This design was run with modified .lib files in place of the original ASAP7 PDK's. Gate delays, capacitances and power were changed (see the excerpt below), so these are not the results of the original ASAP7. The PDK's .lef, .gds and wire RC files are unchanged.

<file path="src/rtl/dbus_xbar_pkg.sv">
// rtl/dbus_xbar_pkg.sv - shared types, default memory map and lane-alignment helpers for the data-bus crossbar
package dbus_xbar_pkg;

    typedef enum logic [1:0] {
        SZ_B = 2'd0,
        SZ_H = 2'd1,
        SZ_W = 2'd2
    } size_e;

    typedef enum logic [1:0] {
        ST_IDLE   = 2'd0,
        ST_ACCESS = 2'd1,
        ST_RESP   = 2'd2
    } state_e;

    localparam logic [31:0] DMEM_BASE  = 32'h0000_0000;
    localparam logic [31:0] DMEM_MASK  = 32'hFFE0_0000;
    localparam logic [31:0] CLINT_BASE = 32'h0200_0000;
    localparam logic [31:0] CLINT_MASK = 32'hFFFF_0000;
    localparam logic [31:0] PLIC_BASE  = 32'h0C00_0000;
    localparam logic [31:0] PLIC_MASK  = 32'hFC00_0000;
    localparam logic [31:0] UART0_BASE = 32'h1000_0000;
    localparam logic [31:0] UART1_BASE = 32'h1000_1000;
    localparam logic [31:0] SPI0_BASE  = 32'h1000_2000;
    localparam logic [31:0] SPI1_BASE  = 32'h1000_3000;
    localparam logic [31:0] GPIOA_BASE = 32'h1001_0000;
    localparam logic [31:0] GPIOB_BASE = 32'h1001_1000;
    localparam logic [31:0] GPIOC_BASE = 32'h1001_2000;
    localparam logic [31:0] GPSW_BASE  = 32'h1002_0000;
    localparam logic [31:0] GPLED_BASE = 32'h1002_1000;
    localparam logic [31:0] PERIPH_MASK = 32'hFFFF_F000;

    // Eight-port default map, slave 0 in the least significant slot
    localparam logic [8*32-1:0] DEF_SLV_BASE = {
        GPIOA_BASE, SPI1_BASE, SPI0_BASE, UART1_BASE,
        UART0_BASE, PLIC_BASE, CLINT_BASE, DMEM_BASE
    };
    localparam logic [8*32-1:0] DEF_SLV_MASK = {
        PERIPH_MASK, PERIPH_MASK, PERIPH_MASK, PERIPH_MASK,
        PERIPH_MASK, PLIC_MASK, CLINT_MASK, DMEM_MASK
    };

    typedef struct packed {
        logic [3:0]  be;
        logic [31:0] wdata;
    } lane_t;

    function automatic logic access_legal(input logic [1:0] size, input logic [1:0] off);
        case (size)
            SZ_B:    access_legal = 1'b1;
            SZ_H:    access_legal = ~off[0];
            SZ_W:    access_legal = (off == 2'b00);
            default: access_legal = 1'b0;
        endcase
    endfunction

    // Loads use the same byte enables as stores but never carry data
    function automatic lane_t lane_align(input logic [1:0] size, input logic [1:0] off,
                                         input logic we, input logic [31:0] wd);
        lane_t r;
        r.be    = 4'b0000;
        r.wdata = 32'h0;
        case (size)
            SZ_B: begin
                r.be    = 4'b0001 << off;
                r.wdata = {24'h0, wd[7:0]} << {off, 3'b000};
            end
            SZ_H: begin
                r.be    = off[1] ? 4'b1100 : 4'b0011;
                r.wdata = off[1] ? {wd[15:0], 16'h0} : {16'h0, wd[15:0]};
            end
            SZ_W: begin
                r.be    = 4'b1111;
                r.wdata = wd;
            end
            default: ;
        endcase
        if (!we) begin
            r.wdata = 32'h0;
        end
        return r;
    endfunction

endpackage

</file>
<file path="src/rtl/dbus_addr_decode.sv">
// rtl/dbus_addr_decode.sv - priority base/mask address decoder, one-hot select plus hit flag
module dbus_addr_decode #(
    parameter int                          NUM_SLV  = 8,
    parameter int                          ADDR_W   = 32,
    parameter logic [NUM_SLV*ADDR_W-1:0]   SLV_BASE = '0,
    parameter logic [NUM_SLV*ADDR_W-1:0]   SLV_MASK = '0
) (
    input  logic [ADDR_W-1:0]  addr,
    output logic [NUM_SLV-1:0] sel,
    output logic               hit
);

    // Scan from the top so the lowest matching index is the last to overwrite
    always_comb begin
        sel = '0;
        hit = 1'b0;
        for (int i = NUM_SLV - 1; i >= 0; i--) begin
            if ((addr & SLV_MASK[i*ADDR_W +: ADDR_W]) == SLV_BASE[i*ADDR_W +: ADDR_W]) begin
                sel    = '0;
                sel[i] = 1'b1;
                hit    = 1'b1;
            end
        end
    end

endmodule

</file>
<file path="src/rtl/dbus_xbar_ctrl.sv">
// rtl/dbus_xbar_ctrl.sv - one-outstanding LSU-to-peripheral crossbar with alignment checks and ack timeout
module dbus_xbar_ctrl
    import dbus_xbar_pkg::*;
#(
    parameter int                          NUM_SLV     = 8,
    parameter int                          ADDR_W      = 32,
    parameter int                          DATA_W      = 32,
    parameter logic [NUM_SLV*ADDR_W-1:0]   SLV_BASE    = DEF_SLV_BASE,
    parameter logic [NUM_SLV*ADDR_W-1:0]   SLV_MASK    = DEF_SLV_MASK,
    parameter int                          TIMEOUT_CYC = 255
) (
    input  logic                        clk,
    input  logic                        rst,
    input  logic                        req_valid_i,
    output logic                        req_ready_o,
    input  logic                        req_we_i,
    input  logic [1:0]                  req_size_i,
    input  logic [ADDR_W-1:0]           req_addr_i,
    input  logic [DATA_W-1:0]           req_wdata_i,
    output logic                        rsp_valid_o,
    output logic [DATA_W-1:0]           rsp_rdata_o,
    output logic                        rsp_err_o,
    output logic [NUM_SLV-1:0]          slv_sel_o,
    output logic [ADDR_W-1:0]           slv_addr_o,
    output logic                        slv_we_o,
    output logic [3:0]                  slv_be_o,
    output logic [DATA_W-1:0]           slv_wdata_o,
    input  logic [NUM_SLV-1:0]          slv_ack_i,
    input  logic [NUM_SLV*DATA_W-1:0]   slv_rdata_i
);

    localparam logic [1:0] S_IDLE   = ST_IDLE;
    localparam logic [1:0] S_ACCESS = ST_ACCESS;
    localparam logic [1:0] S_RESP   = ST_RESP;

    localparam int         TW       = $clog2(TIMEOUT_CYC + 2);
    localparam logic [TW-1:0] TMO_LAST = TW'((TIMEOUT_CYC > 0) ? TIMEOUT_CYC - 1 : 0);

    logic [1:0]          state;
    logic [NUM_SLV-1:0]  sel_q;
    logic [ADDR_W-1:0]   addr_q;
    logic                we_q;
    logic [3:0]          be_q;
    logic [DATA_W-1:0]   wdata_q;
    logic [DATA_W-1:0]   rdata_q;
    logic                err_q;
    logic [TW-1:0]       tmo_cnt;

    logic [NUM_SLV-1:0]  dec_sel;
    logic                dec_hit;
    logic                acc_ok;
    lane_t               lane;
    logic [DATA_W-1:0]   ack_rdata;
    logic                ack_hit;
    logic                tmo_expire;

    dbus_addr_decode #(
        .NUM_SLV  (NUM_SLV),
        .ADDR_W   (ADDR_W),
        .SLV_BASE (SLV_BASE),
        .SLV_MASK (SLV_MASK)
    ) u_decode (
        .addr (req_addr_i),
        .sel  (dec_sel),
        .hit  (dec_hit)
    );

    assign acc_ok = dec_hit & access_legal(req_size_i, req_addr_i[1:0]);
    assign lane   = lane_align(req_size_i, req_addr_i[1:0], req_we_i, req_wdata_i);

    // Select is one-hot, so an OR of the gated lanes is the selected slave's word
    always_comb begin
        ack_rdata = '0;
        for (int i = 0; i < NUM_SLV; i++) begin
            if (sel_q[i]) begin
                ack_rdata = ack_rdata | slv_rdata_i[i*DATA_W +: DATA_W];
            end
        end
    end

    assign ack_hit    = |(slv_ack_i & sel_q);
    assign tmo_expire = (TIMEOUT_CYC != 0) && (tmo_cnt == TMO_LAST);

    always_ff @(posedge clk) begin
        if (rst) begin
            state   <= S_IDLE;
            sel_q   <= '0;
            addr_q  <= '0;
            we_q    <= 1'b0;
            be_q    <= 4'b0000;
            wdata_q <= '0;
            rdata_q <= '0;
            err_q   <= 1'b0;
            tmo_cnt <= '0;
        end else begin
            case (state)
                S_IDLE: begin
                    if (req_valid_i) begin
                        addr_q  <= req_addr_i;
                        tmo_cnt <= '0;
                        err_q   <= ~acc_ok;
                        if (acc_ok) begin
                            sel_q   <= dec_sel;
                            we_q    <= req_we_i;
                            be_q    <= lane.be;
                            wdata_q <= lane.wdata;
                            state   <= S_ACCESS;
                        end else begin
                            we_q    <= 1'b0;
                            be_q    <= 4'b0000;
                            wdata_q <= '0;
                            rdata_q <= '0;
                            state   <= S_RESP;
                        end
                    end
                end
                S_ACCESS: begin
                    // An ack arriving in the expiry cycle still completes normally
                    if (ack_hit) begin
                        sel_q   <= '0;
                        rdata_q <= we_q ? '0 : ack_rdata;
                        err_q   <= 1'b0;
                        state   <= S_RESP;
                    end else if (tmo_expire) begin
                        sel_q   <= '0;
                        rdata_q <= '0;
                        err_q   <= 1'b1;
                        state   <= S_RESP;
                    end else begin
                        tmo_cnt <= tmo_cnt + 1'b1;
                    end
                end
                S_RESP: begin
                    state <= S_IDLE;
                end
                default: begin
                    state <= S_IDLE;
                end
            endcase
        end
    end

    assign req_ready_o = (state == S_IDLE);
    assign rsp_valid_o = (state == S_RESP);
    assign rsp_err_o   = err_q & (state == S_RESP);
    assign rsp_rdata_o = rdata_q;
    assign slv_sel_o   = sel_q;
    assign slv_addr_o  = addr_q;
    assign slv_we_o    = we_q;
    assign slv_be_o    = be_q;
    assign slv_wdata_o = wdata_q;

endmodule

</file>
<file path="config.mk">
export PLATFORM = asap7
export DESIGN_NAME = dbus_xbar_ctrl
export DESIGN_NICKNAME = d
export VERILOG_FILES = /design/src/rtl/dbus_xbar_pkg.sv /design/src/rtl/dbus_addr_decode.sv /design/src/rtl/dbus_xbar_ctrl.sv
export SDC_FILE = /design/constraint.sdc
export NUM_CORES = 1
export LEC_CHECK = 0
export BUFFER_PORTS_ARGS = -buffer_cell BUFx4_ASAP7_75t_R
export CAP_MARGIN = 15
export CELL_PAD_IN_SITES_DETAIL_PLACEMENT = 0
export CELL_PAD_IN_SITES_GLOBAL_PLACEMENT = 2
export CORE_UTILIZATION = 28
export CORNER = TC
export DETAILED_ROUTE_END_ITERATION = 10
export GPL_TIMING_DRIVEN = 0
export PLACE_DENSITY = 0.95
export SETUP_SLACK_MARGIN = 15.0
export SYNTH_ARGS = -nofsm -noshare
export SYNTH_HDL_FRONTEND = slang
export SYNTH_SLANG_ARGS = --single-unit
export TC_NLDM_LIB_FILES = /design/modified/asap7sc7p5t_AO_RVT_TT_nldm_211120.lib /design/modified/asap7sc7p5t_INVBUF_RVT_TT_nldm_220122.lib /design/modified/asap7sc7p5t_OA_RVT_TT_nldm_211120.lib /design/modified/asap7sc7p5t_SIMPLE_RVT_TT_nldm_211120.lib /design/modified/asap7sc7p5t_SEQ_RVT_TT_nldm_220123.lib
</file>
<file path="constraint.sdc">
# times in ps, capacitances in fF
create_clock -name clk -period 1075 [get_ports clk]
set_clock_uncertainty 5 [all_clocks]
set_input_delay 161.25 -clock clk [delete_from_list [all_inputs] [get_ports clk]]
set_output_delay 161.25 -clock clk [all_outputs]
set_load 5 [all_outputs]
</file>
<file path="asap7_excerpts/config.mk">
# From asap7/config.mk (excerpt)
# A value set with ?= is a default, which the design's own settings replace.
export DONT_USE_CELLS          = *x1p*_ASAP7* *xp*_ASAP7*
export DONT_USE_CELLS          += SDF* ICG*
export IO_PLACER_H             ?= M4
export IO_PLACER_V             ?= M5
export PLACE_DENSITY ?= 0.60
export MIN_ROUTING_LAYER       ?= M2
export MIN_CLK_ROUTING_LAYER   ?= M4
export MAX_ROUTING_LAYER       ?= M7
</file>
<file path="asap7_excerpts/tech.lef">
# From asap7/lef/asap7_tech_1x_201209.lef (excerpt)
LAYER M1
  TYPE ROUTING ;
  DIRECTION VERTICAL ;
  PITCH 0.036 ;
  WIDTH 0.018 ;
END M1
LAYER M2
  TYPE ROUTING ;
  DIRECTION HORIZONTAL ;
  WIDTH 0.018 ;
  PITCH 0.045 0.036 ;
END M2
LAYER M3
  TYPE ROUTING ;
  DIRECTION VERTICAL ;
  PITCH 0.036 ;
  WIDTH 0.018 ;
END M3
LAYER M4
  TYPE ROUTING ;
  DIRECTION HORIZONTAL ;
  PITCH 0.048 ;
  WIDTH 0.024 ;
END M4
LAYER M5
  TYPE ROUTING ;
  DIRECTION VERTICAL ;
  PITCH 0.048 ;
  WIDTH 0.024 ;
END M5
LAYER M6
  TYPE ROUTING ;
  DIRECTION HORIZONTAL ;
  PITCH 0.064 ;
  WIDTH 0.032 ;
END M6
LAYER M7
  TYPE ROUTING ;
  DIRECTION VERTICAL ;
  PITCH 0.064 ;
  WIDTH 0.032 ;
  TYPE ROUTING ;
  DIRECTION VERTICAL ;
END M7
# From asap7/lef/asap7sc7p5t_28_R_1x_220121a.lef (excerpt)
SITE asap7sc7p5t
  CLASS CORE ;
  SIZE 0.054 BY 0.270 ;
END asap7sc7p5t
</file>
<file path="asap7_excerpts/setRC.tcl">
# From asap7/setRC.tcl (excerpt)
# kohm/um and fF/um, for estimates until the routed wires are extracted.
set_layer_rc -layer M2 -resistance 4.62311E-02 -capacitance 1.84542E-01
set_layer_rc -layer M3 -resistance 3.63251E-02 -capacitance 1.53955E-01
set_layer_rc -layer M4 -resistance 2.03083E-02 -capacitance 1.89434E-01
set_layer_rc -layer M5 -resistance 1.93005E-02 -capacitance 1.71593E-01
set_layer_rc -layer M6 -resistance 1.18619E-02 -capacitance 1.76146E-01
set_layer_rc -layer M7 -resistance 1.25311E-02 -capacitance 1.47030E-01
set_wire_rc -signal -resistance 3.23151E-02 -capacitance 1.73323E-01
set_wire_rc -clock -resistance 5.13971E-02 -capacitance 1.44549E-01
</file>
<file path="asap7_excerpts/modified/cells.lib">
/* modified .lib: these are not the original PDK's values */
/* An excerpt, not the whole library; the values are the modified ones that the flow read. Cells:
   for some kinds of gate, the type with the most instances after synthesis (run 1). It also covers
   part of the worst setup path after layout (run 1). Some of that path's arcs have their delay
   table, with only the index points near the path's slews and loads. The other tables are samples,
   cut to their first index points. All files have the units and conditions of the first. Everything
   else is left out. */
/* /design/modified/asap7sc7p5t_AO_RVT_TT_nldm_211120.lib (modified) */
library (asap7sc7p5t_AO_RVT_TT_nldm_211120) {
  delay_model : table_lookup;
  capacitive_load_unit (1,ff);
  leakage_power_unit : "1pW";
  time_unit : "1ps";
  voltage_unit : "1V";
  nom_voltage : 0.7;
  lu_table_template (delay_template_7x7_x1) {
    variable_1 : input_net_transition;
    variable_2 : total_output_net_capacitance;
  }
  power_lut_template (power_template_7x7_x1) {
    variable_1 : input_transition_time;
    variable_2 : total_output_net_capacitance;
  }
  cell (AO22x1_ASAP7_75t_R) {
    area : 0.13122;
    leakage_power () {
      value : 96.514;
    }
    pin (Y) {
      direction : output;
      function : "(A1 * A2) + (B1 * B2)";
      max_capacitance : 46.08;
      timing () {
        related_pin : "A1";
        timing_sense : positive_unate;
        timing_type : combinational;
        cell_rise (delay_template_7x7_x1) {
          index_1 ("5, 10, 20");
          index_2 ("0.72, 1.44");
          values ( \
            "40.1918, 47.0553", \
            "42.456, 49.3144", \
            "46.8705, 53.7132" \
          );
        }
      }
      internal_power () {
        related_pin : "B2";
        when : "(!A1 * !A2 * B1)";
        rise_power (power_template_7x7_x1) {
          index_1 ("5, 10, 20");
          index_2 ("0.72, 1.44, 2.88");
          values ( \
            "0.0819617, 0.0853208, 0.0884998", \
            "0.0797268, 0.082743, 0.0859931", \
            "0.0759496, 0.0779349, 0.0809537" \
          );
        }
      }
    }
    pin (A1) {
      direction : input;
      capacitance : 0.447943;
    }
    pin (A2) {
      direction : input;
      capacitance : 0.490291;
    }
    pin (B1) {
      direction : input;
      capacitance : 0.476318;
    }
    pin (B2) {
      direction : input;
      capacitance : 0.50813;
    }
  }
}
/* /design/modified/asap7sc7p5t_INVBUF_RVT_TT_nldm_220122.lib (modified) */
library (asap7sc7p5t_INVBUF_RVT_TT_nldm_211120) {
  lu_table_template (delay_template_7x7_x1) {
    variable_1 : input_net_transition;
    variable_2 : total_output_net_capacitance;
  }
  power_lut_template (power_template_7x7_x1) {
    variable_1 : input_transition_time;
    variable_2 : total_output_net_capacitance;
  }
  cell (BUFx2_ASAP7_75t_R) {
    area : 0.0729;
    leakage_power () {
      value : 98.2267;
    }
    pin (Y) {
      direction : output;
      function : "A";
      max_capacitance : 92.16;
      timing () {
        related_pin : "A";
        timing_sense : positive_unate;
        timing_type : combinational;
        cell_rise (delay_template_7x7_x1) {
          index_1 ("80, 160");
          index_2 ("5.76, 11.52");
          values ( \
            "86.9993, 109.651", \
            "106.659, 129.365" \
          );
        }
      }
    }
    pin (A) {
      direction : input;
      capacitance : 0.582364;
    }
  }
  cell (BUFx4_ASAP7_75t_R) {
    area : 0.10206;
    pin (Y) {
      direction : output;
      function : "A";
      max_capacitance : 184.32;
      timing () {
        related_pin : "A";
        timing_sense : positive_unate;
        timing_type : combinational;
        cell_rise (delay_template_7x7_x1) {
          index_1 ("80, 160, 320");
          index_2 ("2.88, 5.76");
          values ( \
            "89.0544, 96.8555", \
            "115.57, 124.056", \
            "149.571, 159.304" \
          );
        }
      }
    }
    pin (A) {
      direction : input;
      capacitance : 0.587239;
    }
  }
  cell (INVx1_ASAP7_75t_R) {
    area : 0.04374;
    leakage_power () {
      value : 20.9751;
    }
    pin (Y) {
      direction : output;
      function : "!A";
      max_capacitance : 46.08;
      timing () {
        related_pin : "A";
        timing_sense : negative_unate;
        timing_type : combinational;
        cell_rise (delay_template_7x7_x1) {
          index_1 ("10, 20, 40, 80");
          index_2 ("5.76, 11.52, 23.04");
          values ( \
            "43.9691, 78.7055, 148.064", \
            "49.66, 84.214, 153.774", \
            "61.1417, 95.6449, 164.931", \
            "83.109, 119.268, 188.236" \
          );
        }
      }
      internal_power () {
        related_pin : "A";
        rise_power (power_template_7x7_x1) {
          index_1 ("5, 10");
          index_2 ("0.72, 1.44, 2.88");
          values ( \
            "0.128871, 0.132242, 0.13452", \
            "0.123211, 0.126392, 0.127366" \
          );
        }
      }
    }
    pin (A) {
      direction : input;
      capacitance : 0.595131;
    }
  }
}
/* /design/modified/asap7sc7p5t_OA_RVT_TT_nldm_211120.lib (modified) */
library (asap7sc7p5t_OA_RVT_TT_nldm_211120) {
  lu_table_template (delay_template_7x7_x1) {
    variable_1 : input_net_transition;
    variable_2 : total_output_net_capacitance;
  }
  cell (OA211x2_ASAP7_75t_R) {
    area : 0.11664;
    leakage_power () {
      value : 122.003;
    }
    pin (Y) {
      direction : output;
      function : "(A1 * B * C) + (A2 * B * C)";
      max_capacitance : 92.16;
      timing () {
        related_pin : "A1";
        timing_sense : positive_unate;
        timing_type : combinational;
        cell_rise (delay_template_7x7_x1) {
          index_1 ("5, 10, 20");
          index_2 ("1.44, 2.88");
          values ( \
            "28.9146, 33.5162", \
            "30.4633, 35.0707", \
            "33.8651, 38.4558" \
          );
        }
      }
    }
    pin (A1) {
      direction : input;
      capacitance : 0.561306;
    }
    pin (A2) {
      direction : input;
      capacitance : 0.594444;
    }
    pin (B) {
      direction : input;
      capacitance : 0.452884;
    }
    pin (C) {
      direction : input;
      capacitance : 0.465122;
    }
  }
}
/* /design/modified/asap7sc7p5t_SIMPLE_RVT_TT_nldm_211120.lib (modified) */
library (asap7sc7p5t_SIMPLE_RVT_TT_nldm_211120) {
  lu_table_template (delay_template_7x7_x1) {
    variable_1 : input_net_transition;
    variable_2 : total_output_net_capacitance;
  }
  cell (AND3x1_ASAP7_75t_R) {
    area : 0.08748;
    leakage_power () {
      value : 56.4256;
    }
    pin (Y) {
      direction : output;
      function : "(A * B * C)";
      max_capacitance : 46.08;
      timing () {
        related_pin : "A";
        timing_sense : positive_unate;
        timing_type : combinational;
        cell_rise (delay_template_7x7_x1) {
          index_1 ("5, 10, 20");
          index_2 ("0.72, 1.44");
          values ( \
            "25.6267, 30.0522", \
            "27.1428, 31.6236", \
            "30.4962, 34.8481" \
          );
        }
      }
    }
    pin (A) {
      direction : input;
      capacitance : 0.713604;
    }
    pin (B) {
      direction : input;
      capacitance : 0.669148;
    }
    pin (C) {
      direction : input;
      capacitance : 0.668271;
    }
  }
  cell (NAND2x1_ASAP7_75t_R) {
    area : 0.08748;
    leakage_power () {
      value : 62.0401;
    }
    pin (Y) {
      direction : output;
      function : "(!A) + (!B)";
      max_capacitance : 46.08;
      timing () {
        related_pin : "A";
        timing_sense : negative_unate;
        timing_type : combinational;
        cell_rise (delay_template_7x7_x1) {
          index_1 ("5, 10");
          index_2 ("0.72, 1.44");
          values ( \
            "16.0845, 20.679", \
            "18.7434, 23.4887" \
          );
        }
      }
    }
    pin (A) {
      direction : input;
      capacitance : 1.13871;
    }
    pin (B) {
      direction : input;
      capacitance : 1.13888;
    }
  }
  cell (NOR2x1_ASAP7_75t_R) {
    area : 0.08748;
    leakage_power () {
      value : 47.5964;
    }
    pin (Y) {
      direction : output;
      function : "(!A * !B)";
      max_capacitance : 46.08;
      timing () {
        related_pin : "A";
        timing_sense : negative_unate;
        timing_type : combinational;
        cell_rise (delay_template_7x7_x1) {
          index_1 ("5, 10, 20");
          index_2 ("0.72, 1.44, 2.88");
          values ( \
            "10.0658, 13.1087, 19.1032", \
            "11.6966, 14.7635, 20.7891", \
            "14.2857, 17.6984, 23.7564" \
          );
        }
      }
    }
    pin (A) {
      direction : input;
      capacitance : 1.13154;
    }
    pin (B) {
      direction : input;
      capacitance : 1.14941;
    }
  }
  cell (OR4x1_ASAP7_75t_R) {
    area : 0.10206;
    leakage_power () {
      value : 59.514;
    }
    pin (Y) {
      direction : output;
      function : "(A) + (B) + (C) + (D)";
      max_capacitance : 46.08;
      timing () {
        related_pin : "A";
        timing_sense : positive_unate;
        timing_type : combinational;
        cell_rise (delay_template_7x7_x1) {
          index_1 ("5, 10, 20");
          index_2 ("0.72, 1.44, 2.88");
          values ( \
            "18.2203, 22.359, 30.22", \
            "20.5084, 24.6275, 32.4959", \
            "24.4435, 28.5651, 36.4437" \
          );
        }
      }
    }
    pin (A) {
      direction : input;
      capacitance : 0.61406;
    }
    pin (B) {
      direction : input;
      capacitance : 0.568411;
    }
    pin (C) {
      direction : input;
      capacitance : 0.56421;
    }
    pin (D) {
      direction : input;
      capacitance : 0.584249;
    }
  }
  cell (XNOR2x2_ASAP7_75t_R) {
    area : 0.16038;
    leakage_power () {
      value : 96.9802;
    }
    pin (Y) {
      direction : output;
      function : "(A * B) + (!A * !B)";
      max_capacitance : 92.16;
      timing () {
        related_pin : "A";
        timing_sense : positive_unate;
        timing_type : combinational;
        when : "B";
        cell_rise (delay_template_7x7_x1) {
          index_1 ("5, 10");
          index_2 ("1.44, 2.88, 5.76");
          values ( \
            "25.0254, 29.2488, 36.5017", \
            "26.3449, 30.5677, 37.8221" \
          );
        }
      }
    }
    pin (A) {
      direction : input;
      capacitance : 1.13801;
    }
    pin (B) {
      direction : input;
      capacitance : 1.10021;
    }
  }
}
/* /design/modified/asap7sc7p5t_SEQ_RVT_TT_nldm_220123.lib (modified) */
library (asap7sc7p5t_SEQ_RVT_TT_nldm_220123) {
  lu_table_template (delay_template_7x7) {
    variable_1 : input_net_transition;
    variable_2 : total_output_net_capacitance;
  }
  power_lut_template (passive_power_template_7x1) {
    variable_1 : input_transition_time;
  }
  cell (DFFHQNx1_ASAP7_75t_R) {
    area : 0.2916;
    leakage_power () {
      value : 124.058;
    }
    pin (QN) {
      direction : output;
      function : "IQN";
      max_capacitance : 46.08;
      timing () {
        related_pin : "CLK";
        timing_sense : non_unate;
        timing_type : rising_edge;
        cell_fall (delay_template_7x7) {
          index_1 ("10, 20, 40");
          index_2 ("0.72, 1.44");
          values ( \
            "54.2056, 60.2215", \
            "57.9677, 63.9853", \
            "64.4509, 70.4592" \
          );
        }
      }
    }
    pin (CLK) {
      direction : input;
      capacitance : 0.41302;
      internal_power () {
        when : "(!D * !QN)";
        fall_power (passive_power_template_7x1) {
          index_1 ("5, 10, 20");
          values ( \
            "0.602529, 0.598925, 0.592731" \
          );
        }
      }
    }
    pin (D) {
      direction : input;
      capacitance : 0.486175;
    }
    ff (IQN,IQNN) {
      clocked_on : "CLK";
      next_state : "!D";
    }
  }
}
</file>
# results with the modified .lib
## The excerpt's cells in the synthesized netlist (run 1)

Cells by type:

| cell type | count | area (um2) |
|---|---|---|
| AO22x1 | 140 | 18.371 |
| INVx1 | 128 | 5.599 |
| DFFHQNx1 | 121 | 35.284 |
| BUFx2 | 60 | 4.374 |
| OR4x1 | 46 | 4.695 |
| OA211x2 | 36 | 4.199 |
| NAND2x1 | 14 | 1.225 |
| AND3x1 | 13 | 1.137 |
| NOR2x1 | 7 | 0.612 |
| XNOR2x2 | 1 | 0.160 |
| types not in the excerpt (21) | 193 | 21.564 |
| total | 759 | 97.219 |

## Cell delays on the worst setup path of the routed design (run 1)

With extracted wires. A load is pins plus wire; the timer also models wire resistance, so a delay can differ from the table's value at that load.

- Path kind: reg2out
- Launch clock arrival: 185.6 ps

Arc by arc:

| cell type | timing arc | transitions | input wire delay (ps) | slew at the input (ps) | output load (fF) | cell delay (ps) | output arrival (ps) |
|---|---|---|---|---|---|---|---|
| DFFHQNx1 | CLK->QN | rise->fall | 0.0 | 31.2 | 1.26 | 66.1 | 251.7 |
| INVx1 | A->Y | fall->rise | 0.1 | 26.8 | 9.68 | 75.2 | 326.9 |
| BUFx2 | A->Y | rise->rise | 3.8 | 142.3 | 9.80 | 117.4 | 448.1 |
| BUFx4 | A->Y | rise->rise | 2.3 | 98.0 | 5.32 | 101.5 | 552.0 |

- Arrival: 552.6 ps
- Data required time: 908.7 ps
- Slack: 356.2 ps

# results with the modified .lib
==> metrics, run 1 <==
setup violators final=0; Starting Density=0.285; antenna viol nets, final=0; Remaining DRCs=0; Setup Buffers After CTS=0; Final Max Slew Viols=0; Post-synth ARST share=0; FF+latch count, synth=121; Row Count=68; endpoints failing hold=0; Yosys warnings=1; Seq/Total Area, Yosys=0.363; via/cell ratio=7.77; Hold Buf Count CTS=0; Hold Path Class=in -> reg; Critical Path Source Type=flip-flop; clock sinks=121; CTS tree=done; TritonCTS buffer count=17; fin crit period=719 ps; root buf cell=BUFx4; GRT Overall Usage=0.124; Fill cells=1778; final wirelength=4510 µm; P per Cell Area=2310 nW/µm²; Max Cap Viol=0; complex-gate fraction of the synthesized area=0.389; die area=426 µm²; share of layout cells above drive strength 1=0.515; setup_tns=0 ps; Mapped Area=97.2 µm²; core area=341 µm²; diodes inserted=0; RSZ-0062 raised after global routing=no; Post-DP HPWL=3680 µm; Syn Nets=1093; Routed WL per cell=3.30 µm; H-Tree Depth=4; vias in the first global route=9674; share of the synthesized area in the top cell type=0.363; actual slew at the worst max-slew pin=171 ps; fin util=0.444; drt first pass iters=4; crit path DAT=553 ps; DR vias=10600; Yosys cell types=31; XOR/XNOR Fraction of Synth Area=0.00330; most frequent cells in the layout=BUFx4, AO22x1, INVx1, DFFHQNx1, AO32x1; clock buffer depth=2; relative slew slack=0.465; Port Buffers=443; drt first-iter violations=180; Die Y=20.6 µm; main combinational cell family by area after synthesis=compound AO/OA/AOI/OAI gates; Avg Cell Area, Syn=0.128 µm²; crit-path max FO=10; die span in x=20.6 µm; io pins=446; static leakage=111 nW; Tcrit/Tclk final=0.669; P&R area growth vs syn=55.8%; status=finished, final reports clean; Critical Setup Path Class=reg -> out; Max Clock Freq=1390 MHz; grt ovf=0; VDD IR-drop max=819 µV; prevailing post-synth register cell=DFFHQNx1; area share of and/or/nand/nor cells after synthesis=0.138; commonest non-fill, non-tap cell in the layout=BUFx4; Mapped Cells=759; post-cts sizing count=0; largest cells by area after synthesis=DFFHQNx1, AO22x1, AO32x1; fraction of the mapped netlist area in adder cells=0; Critical Path RT=909 ps; post-synth top area cell=DFFHQNx1; CP Capture Type=output pin; Pwr Total=0.350 mW; first-pass GRT wire length=6270 µm; clock-pin slew on the worst setup and hold paths=33 ps; clock latency on the worst-skew pair=189 ps; largest net degree at the start of global routing=17; RD Place Congestion=0.648; nets=1555
## layer usage
| metal | GRT usage | wire length (µm) |
|---|---|---|
| M5 | 0.0547 | 302 |
| M3 | 0.232 | 1980 |
| M4 | 0.0656 | 653 |
| M2 | 0.258 | 1570 |
| M7 | 0 | 0 |
| M6 | 0 | 0 |
## state kept, by name, summed over array words and instances, names as in the netlist
register and cells:
slv_be_o 4, slv_sel_o 8, slv_we_o 1, slv_wdata_o 32, err_q 1, rsp_rdata_o 32, slv_addr_o 32, state 2
tmo_cnt 9
## area by class of cell
type	instances	area, µm²	share of cell area
clock buffer	22	4.33	0.0286
timing repair buffer	443	45.2	0.299
multi-input combinational	447	51.5	0.340
clock inverter	9	0.700	0.00462
inverter	128	5.60	0.0370
tap	136	3.97	0.0262
buffer	63	4.81	0.0318
sequential	121	35.3	0.233
## worst max-delay path: stages, from the launching register on
cell and delay (ps):
DFFHQNx1 66, INVx1 75, BUFx2 117, BUFx4 102
## cell families after synthesis
kind of cell	Yosys count
AOI/OAI and AO/OA	302
xor gates and xnor gates	2
buffers and inverters	191
DFF	121
and+or+nand+nor	143
## Yosys cell counts, drive strengths merged, types with 4 or more instances
cell type and n:
INV 128, NAND2 14, AND2 6, OAI22 4, OR3 12, OR5 6, DFFHQN 121, AND3 13
AO32 72, AO21 12, OAI21 12, OR2 36, OA21 5, NOR2 7, AO222 8, BUF 63
OR4 46, AOI22 4, OA211 36, AOI21 6, AO22 140
## per-stage QoR
| stage | std cells | hold slack (ps) | cell area (µm²) | worst slack, ps |
|---|---|---|---|---|
| final | 1369 | 24.6 | 151 | 356 |
| after global placement | 1338 | 56.7 | 146 | 336 |
| after CTS | 1369 | 15.3 | 151 | 344 |
| after global routing | 1369 | 11.2 | 151 | 327 |
| after floorplan | 759 | 54.5 | 97.2 | 456 |
| after detailed placement | 1338 | 57.0 | 146 | 339 |
## worst paths after layout
kind | startpoint | slack [ps] | depth (start not counted) | endpoint
max | slv_sel_o[1] | 356 | 3 | slv_sel_o[1]
min | req_addr_i[3] | 25 | 2 | slv_addr_o[3]
min reg2reg | slv_be_o[2] | 56 | 1 | slv_be_o[2]
max reg2reg | tmo_cnt[1] | 448 | 7 | rsp_rdata_o[1]
## power by group
| part | internal [mW] | switching, mW |
|---|---|---|
| logic | 0.0398 | 0.0277 |
| clock network | 0.0831 | 0.0559 |
| registers | 0.142 | 0.000861 |
Power figures use the tool's default switching activity.
==> run 2: changes to the inputs <==
--- a/config.mk
+++ b/config.mk
@@ -5,6 +5,7 @@
 export SDC_FILE = /design/constraint.sdc
 export NUM_CORES = 1
 export LEC_CHECK = 0
+export ABC_AREA = 1
 export BUFFER_PORTS_ARGS = -buffer_cell BUFx4_ASAP7_75t_R
 export CAP_MARGIN = 15
 export CELL_PAD_IN_SITES_DETAIL_PLACEMENT = 0
@@ -13,7 +14,7 @@
 export CORNER = TC
 export DETAILED_ROUTE_END_ITERATION = 10
 export GPL_TIMING_DRIVEN = 0
-export PLACE_DENSITY = 0.95
+export PLACE_DENSITY = 0.94
 export SETUP_SLACK_MARGIN = 15.0
 export SYNTH_ARGS = -nofsm -noshare
 export SYNTH_HDL_FRONTEND = slang
==> constraint.sdc (replaced) <==
# times in ps, capacitances in fF
create_clock -name clk -period 720 [get_ports clk]
set_clock_uncertainty 5 [all_clocks]
set_input_delay 108 -clock clk [delete_from_list [all_inputs] [get_ports clk]]
set_output_delay 108 -clock clk [all_outputs]
set_load 5 [all_outputs]
# results with the modified .lib
==> run 2 against run 1 <==
  * Flip-flop and latch count unchanged
  * Final cell count increased by 25%
  * Clock power increased by 63%
  * Routed wire length increased by 5.5%
  * Largest cell class unchanged
==> metrics, run 2 <==
DR vias=11400 (+7.4%); Fill cells=2041 (+15%); status=finished, final reports clean; nets=1876 (+21%); crit path DAT=554 ps (+2 ps); setup violators final=0 (unchanged); multi-input combinational cell area=68.9 µm² (+34%); RSZ-0062 raised after global routing=no; H-Tree Depth=4 (unchanged); Hold Path Class=in -> reg; Mapped Cells=990 (+30%); largest net degree at the start of global routing=17 (unchanged); Row Count=75 (+10%); Routed WL per cell=2.79 µm (-15%); Remaining DRCs=0 (unchanged); Reg2Reg Launch Point=slv_sel_o[6]; placed cells=1583 (+18%); reg2reg end=rsp_rdata_o[19]; Routed M2 length=1720 µm (+9.3%); P per Cell Area=3260 nW/µm² (+41%); FF/Latch Area=35.3 µm² (unchanged); static leakage=129 nW (+16%); commonest non-fill, non-tap cell in the layout=BUFx4; antenna viol nets, final=0 (unchanged); clock-pin slew on the worst setup and hold paths=33 ps (about the same); Port Buffers=443 (unchanged); routed wl M3=2100 µm (+6.1%); clock sinks=121 (unchanged); M4 wire length=694 µm (+6.3%); Avg Cell Area, Syn=0.119 µm² (-7.2%); io pins=446 (unchanged); Setup Buffers After CTS=0 (unchanged); Max Clock Freq=1500 MHz; Yosys cell types=33 (+6.5%); Placement Setup Slack=109 ps (-230 ps); dpl cell area=167 µm² (+14%); Hold Buf Count CTS=88 (+88); Max Cap Viol=0 (unchanged); GRT Overall Usage=0.111 (-0.0132); vias in the first global route=10900 (+13%); FF+latch count, synth=121 (unchanged); via/cell ratio=6.70 (-14%); crit-path max FO=10 (unchanged); top-count cell post-synth=INVx1; Critical Path Source Type=flip-flop; core area=414 µm² (+22%); P&R area growth vs syn=52.7%; endpoints failing hold=0 (unchanged); VDD IR-drop max=1390 µV (+69%); fin crit period=667 ps; prevailing post-synth register cell=DFFHQNx1; crit path from=slv_sel_o[0]; TritonCTS buffer count=17 (unchanged); Mapped Area=118 µm² (+21%); post-synth top area cell=DFFHQNx1; post-route cell area=180 µm² (+19%); Critical Path RT=607 ps (-302 ps); setup_tns=0 ps (unchanged); drt first-iter violations=135 (-25%); Post-DP HPWL=3860 µm (+4.9%); Yosys warnings=1 (unchanged); Syn Nets=1324 (+21%); Starting Density=0.284 (-0.00101); RD Place Congestion=0.595 (-8.2%); post-cts sizing count=0 (unchanged); Hold Slack=11.8 ps (-12.8 ps); share of layout cells above drive strength 1=0.549 (+0.0335); root buf cell=BUFx4; relative slew slack=0.438 (-0.0270); setup slack, reg-to-reg=140 ps (-309 ps); final wirelength=4760 µm (+5.5%); die area=506 µm² (+19%); grt ovf=0 (unchanged); clock latency on the worst-skew pair=187 ps (about the same); Post-Layout Cell Count=1705 (+25%); Die Y=22.5 µm (+9.1%); Seq/Total Area, Yosys=0.300 (-0.0632); CTS tree=done; worst setup margin=52.8 ps (-303 ps); Critical Setup Path Class=reg -> out; most frequent cells after synthesis=INVx1, AND2x2, AO22x1; share of the synthesized area in the top cell type=0.300 (-0.0632); largest cells by area after synthesis=DFFHQNx1, AO22x1, AND2x2; CP Capture Type=output pin; Final Max Slew Viols=0 (unchanged); CP Capture Point=slv_sel_o[0]; actual slew at the worst max-slew pin=180 ps (+8.65 ps); die span in x=22.5 µm (+9.1%); Tcrit/Tclk final=0.927; R2R cell count=10 (+3); Post-synth ARST share=0 (unchanged); clock buffer depth=2 (unchanged); first-pass GRT wire length=6770 µm (+8.0%); most frequent cells in the layout=BUFx4, INVx1, AND2x2, BUFx2, AO22x1; diodes inserted=0 (unchanged); drt first pass iters=4 (unchanged)
==> run 2: cells by family after synthesis <==
kind of cell,Yosys count,share of synthesized area
and+or+nand+nor,334,0.266
buffers and inverters,230,0.115
DFF,121,0.300
AOI/OAI and AO/OA,301,0.315
xor gates and xnor gates,4,0.00545
==> run 2: per-layer routing <==
layer  global-route usage  part of all wire
M2                  0.238              0.36
M3                  0.212              0.44
M4                 0.0584              0.15
M5                 0.0352             0.051
M6                      0                 0
M7                      0                 0
==> run 2: cell type report <==
class	count	share of cell area
plain buffers	62	0.0339
clock buffers	22	0.0253
clock inverters	10	0.00770
inverters	168	0.0411
multi-input cells	639	0.383
flip-flops and latches	121	0.196
well taps	150	0.0243
repair buffers	533	0.288
==> run 2: worst min-delay path by stage <==
stage                        startpoint            end  slack, ps  cells past startpoint
after floorplan             slv_be_o[0]    slv_be_o[0]         55                      1
after detailed placement    slv_be_o[0]    slv_be_o[0]         56                      1
after global placement      slv_be_o[0]    slv_be_o[0]         56                      1
after CTS                   req_valid_i          err_q          2                      5
final                               rst     tmo_cnt[0]         12                      4
after global routing      req_addr_i[5]  slv_addr_o[5]          1                      3
==> run 2: worst max-delay path, cell delays in order, from the launching register on <==
cell,delay [ps]
DFFHQNx1,68
INVx1,76
BUFx2,118
BUFx4,102
==> run 2: power by group <==
part           leakage, nW  total, mW  switching [mW]  internal [mW]
Combinational          109      0.140          0.0655         0.0745
Clock                 5.41      0.227          0.0934          0.134
Sequential            14.5      0.220         0.00321          0.216
==> run 2: metrics by stage <==
| step | power, mW | util |
|---|---|---|
| finish | 0.587 | 0.434 |
| global route | 0.604 | 0.434 |
| global placement | 0.360 | 0.404 |
| detailed placement | 0.361 | 0.404 |
| floorplan | 0.290 | - |
| CTS | 0.592 | 0.433 |
==> run 3: changes to the inputs <==
--- a/config.mk
+++ b/config.mk
@@ -15,6 +15,7 @@
 export DETAILED_ROUTE_END_ITERATION = 10
 export GPL_TIMING_DRIVEN = 0
 export PLACE_DENSITY = 0.94
+export RECOVER_POWER = 100
 export SETUP_SLACK_MARGIN = 15.0
 export SYNTH_ARGS = -nofsm -noshare
 export SYNTH_HDL_FRONTEND = slang
# results with the modified .lib
==> run 3 against run 2 <==
  * Flip-flop and latch count stayed put
  * Largest cell class unchanged
  * Critical endpoint unchanged
  * Sequential power is essentially flat
  * Critical path type unchanged
  * Utilization decreased by 0.19 points
==> metrics, run 3 (same netlist as run 2, synthesis figures left out) <==
Row Count=75 (unchanged); Die Y=22.5 µm (unchanged); Hold Path Class=in -> reg; post-route cell area=179 µm² (-0.45%); clock buffer depth=2 (unchanged); CTS tree=done; Comb power frac=0.238 (about the same); P&R area growth vs syn=52.1%; Critical Setup Path Class=reg -> out; NetSw=0.162 mW (-0.11%); setup violators final=0 (unchanged); Port Buffers=443 (unchanged); dpl cell area=167 µm² (unchanged); multi-input combinational cell area=68.8 µm² (-0.25%); Max Cap Viol=0 (unchanged); share of layout cells above drive strength 1=0.546 (-0.00257); crit path DAT=554 ps (about the same); Setup Buffers After CTS=0 (unchanged); Flop pwr share=0.375 (about the same); io pins=446 (unchanged); Post-Layout Cell Count=1705 (unchanged); die area=506 µm² (unchanged); vias in the first global route=10900 (unchanged); GRT Overall Usage=0.111 (unchanged); P per Cell Area=3270 nW/µm² (+0.34%); RSZ-0062 raised after global routing=no; static leakage=127 nW (-1.1%); diodes inserted=0 (unchanged); actual slew at the worst max-slew pin=189 ps (+8.79 ps); Post-DP HPWL=3860 µm (unchanged); final wirelength=4760 µm (about the same); Max Clock Freq=1500 MHz (about the same); clock-pin slew on the worst setup and hold paths=33 ps (about the same); Critical Path RT=607 ps (about the same); clock sinks=121 (unchanged); TritonCTS buffer count=17 (unchanged); root buf cell=BUFx4; CP Capture Type=output pin; VDD IR-drop max=1380 µV (about the same); share of total power in the clock network=0.387 (about the same); nets=1876 (unchanged); H-Tree Depth=4 (unchanged); Final Max Slew Viols=0 (unchanged); fin crit period=667 ps (+0.123 ps); crit-path max FO=10 (unchanged); RD Place Congestion=0.595 (unchanged); Fill cells=2049 (+0.39%); grt ovf=0 (unchanged); die span in x=22.5 µm (unchanged); Critical Path Source Type=flip-flop; commonest non-fill, non-tap cell in the layout=BUFx4; clock latency on the worst-skew pair=187 ps (about the same); first-pass GRT wire length=6770 µm (unchanged); Tcrit/Tclk final=0.927 (about the same); drt first pass iters=4 (unchanged); relative slew slack=0.410 (-0.0275); FF/Latch Area=35.3 µm² (unchanged); DR vias=11400 (+0.18%); endpoints failing hold=0 (unchanged); R2R cell count=10 (unchanged); Starting Density=0.284 (unchanged); antenna viol nets, final=0 (unchanged); placed cells=1583 (unchanged); core area=414 µm² (unchanged); worst hold stages=4 (unchanged); drt first-iter violations=136 (+0.74%); switching share of total power=0.276 (about the same); Internal=0.424 mW (-0.10%); most frequent cells in the layout=BUFx4, INVx1, AND2x2, BUFx2, AO22x1; setup_tns=0 ps (unchanged); largest net degree at the start of global routing=17 (unchanged); via/cell ratio=6.71 (+0.18%); Remaining DRCs=0 (unchanged); status=finished, final reports clean; Routed WL per cell=2.79 µm (about the same); Hold Slack=12.0 ps (+0.111 ps)
run 3: metrics by stage:
stage	power, mW	utilization	worst slack [ps]
3_3_place_gp	0.360	0.404	113
2_1_floorplan	0.290	-	200
3_5_place_dp	0.361	0.404	109
5_1_grt	0.603	0.432	21.6
4_1_cts	0.592	0.433	36.0
6_report	0.586	0.432	52.6
run 3: what timing repair did:
item | CTS | global route
hold buffers | 88 | 2
endpoints found under the hold margin | 66 | 2
gates resized for setup | 0 | 0
run 3: layout make-up:
class,count,area share
clock buffers,22,0.0254
clock inverters,10,0.00774
inverters,168,0.0411
plain buffers,62,0.0307
multi-input cells,639,0.384
well taps,150,0.0244
repair buffers,533,0.289
flip-flops and latches,121,0.197
run 3: layer usage:
| metal | up-vias | global-route usage | wire [µm] |
|---|---|---|---|
| M1 | 4431 | - | - |
| M2 | 5945 | 0.238 | 1730 |
| M3 | 878 | 0.212 | 2100 |
| M4 | 177 | 0.0584 | 684 |
| M5 | 6 | 0.0352 | 242 |
| M6 | 6 | 0 | 0 |
| M7 | - | 0 | 0 |
run 3: critical path, cell delays in order (launching register included):
cell	delay, ps
DFFHQNx1	68
INVx1	76
BUFx2	118
BUFx4	102
run 3: worst paths after layout:
| kind | to | start | slack (ps) |
|---|---|---|---|
| worst min register to register | slv_be_o[0] | slv_be_o[0] | 57 |
| worst max register to register | rsp_rdata_o[19] | slv_sel_o[6] | 73 |
| worst min-delay path | tmo_cnt[0] | rst | 12 |
| worst max-delay path | slv_sel_o[0] | slv_sel_o[0] | 53 |
run 3: power by group through the flow:
stage                     Sequential, mW  Clock [mW]  Combinational [mW]
final                              0.220       0.227               0.140
after global routing               0.220       0.239               0.145
after CTS                          0.220       0.232               0.140
after detailed placement           0.229           0               0.132
after global placement             0.229           0               0.131
after floorplan                    0.228           0              0.0614
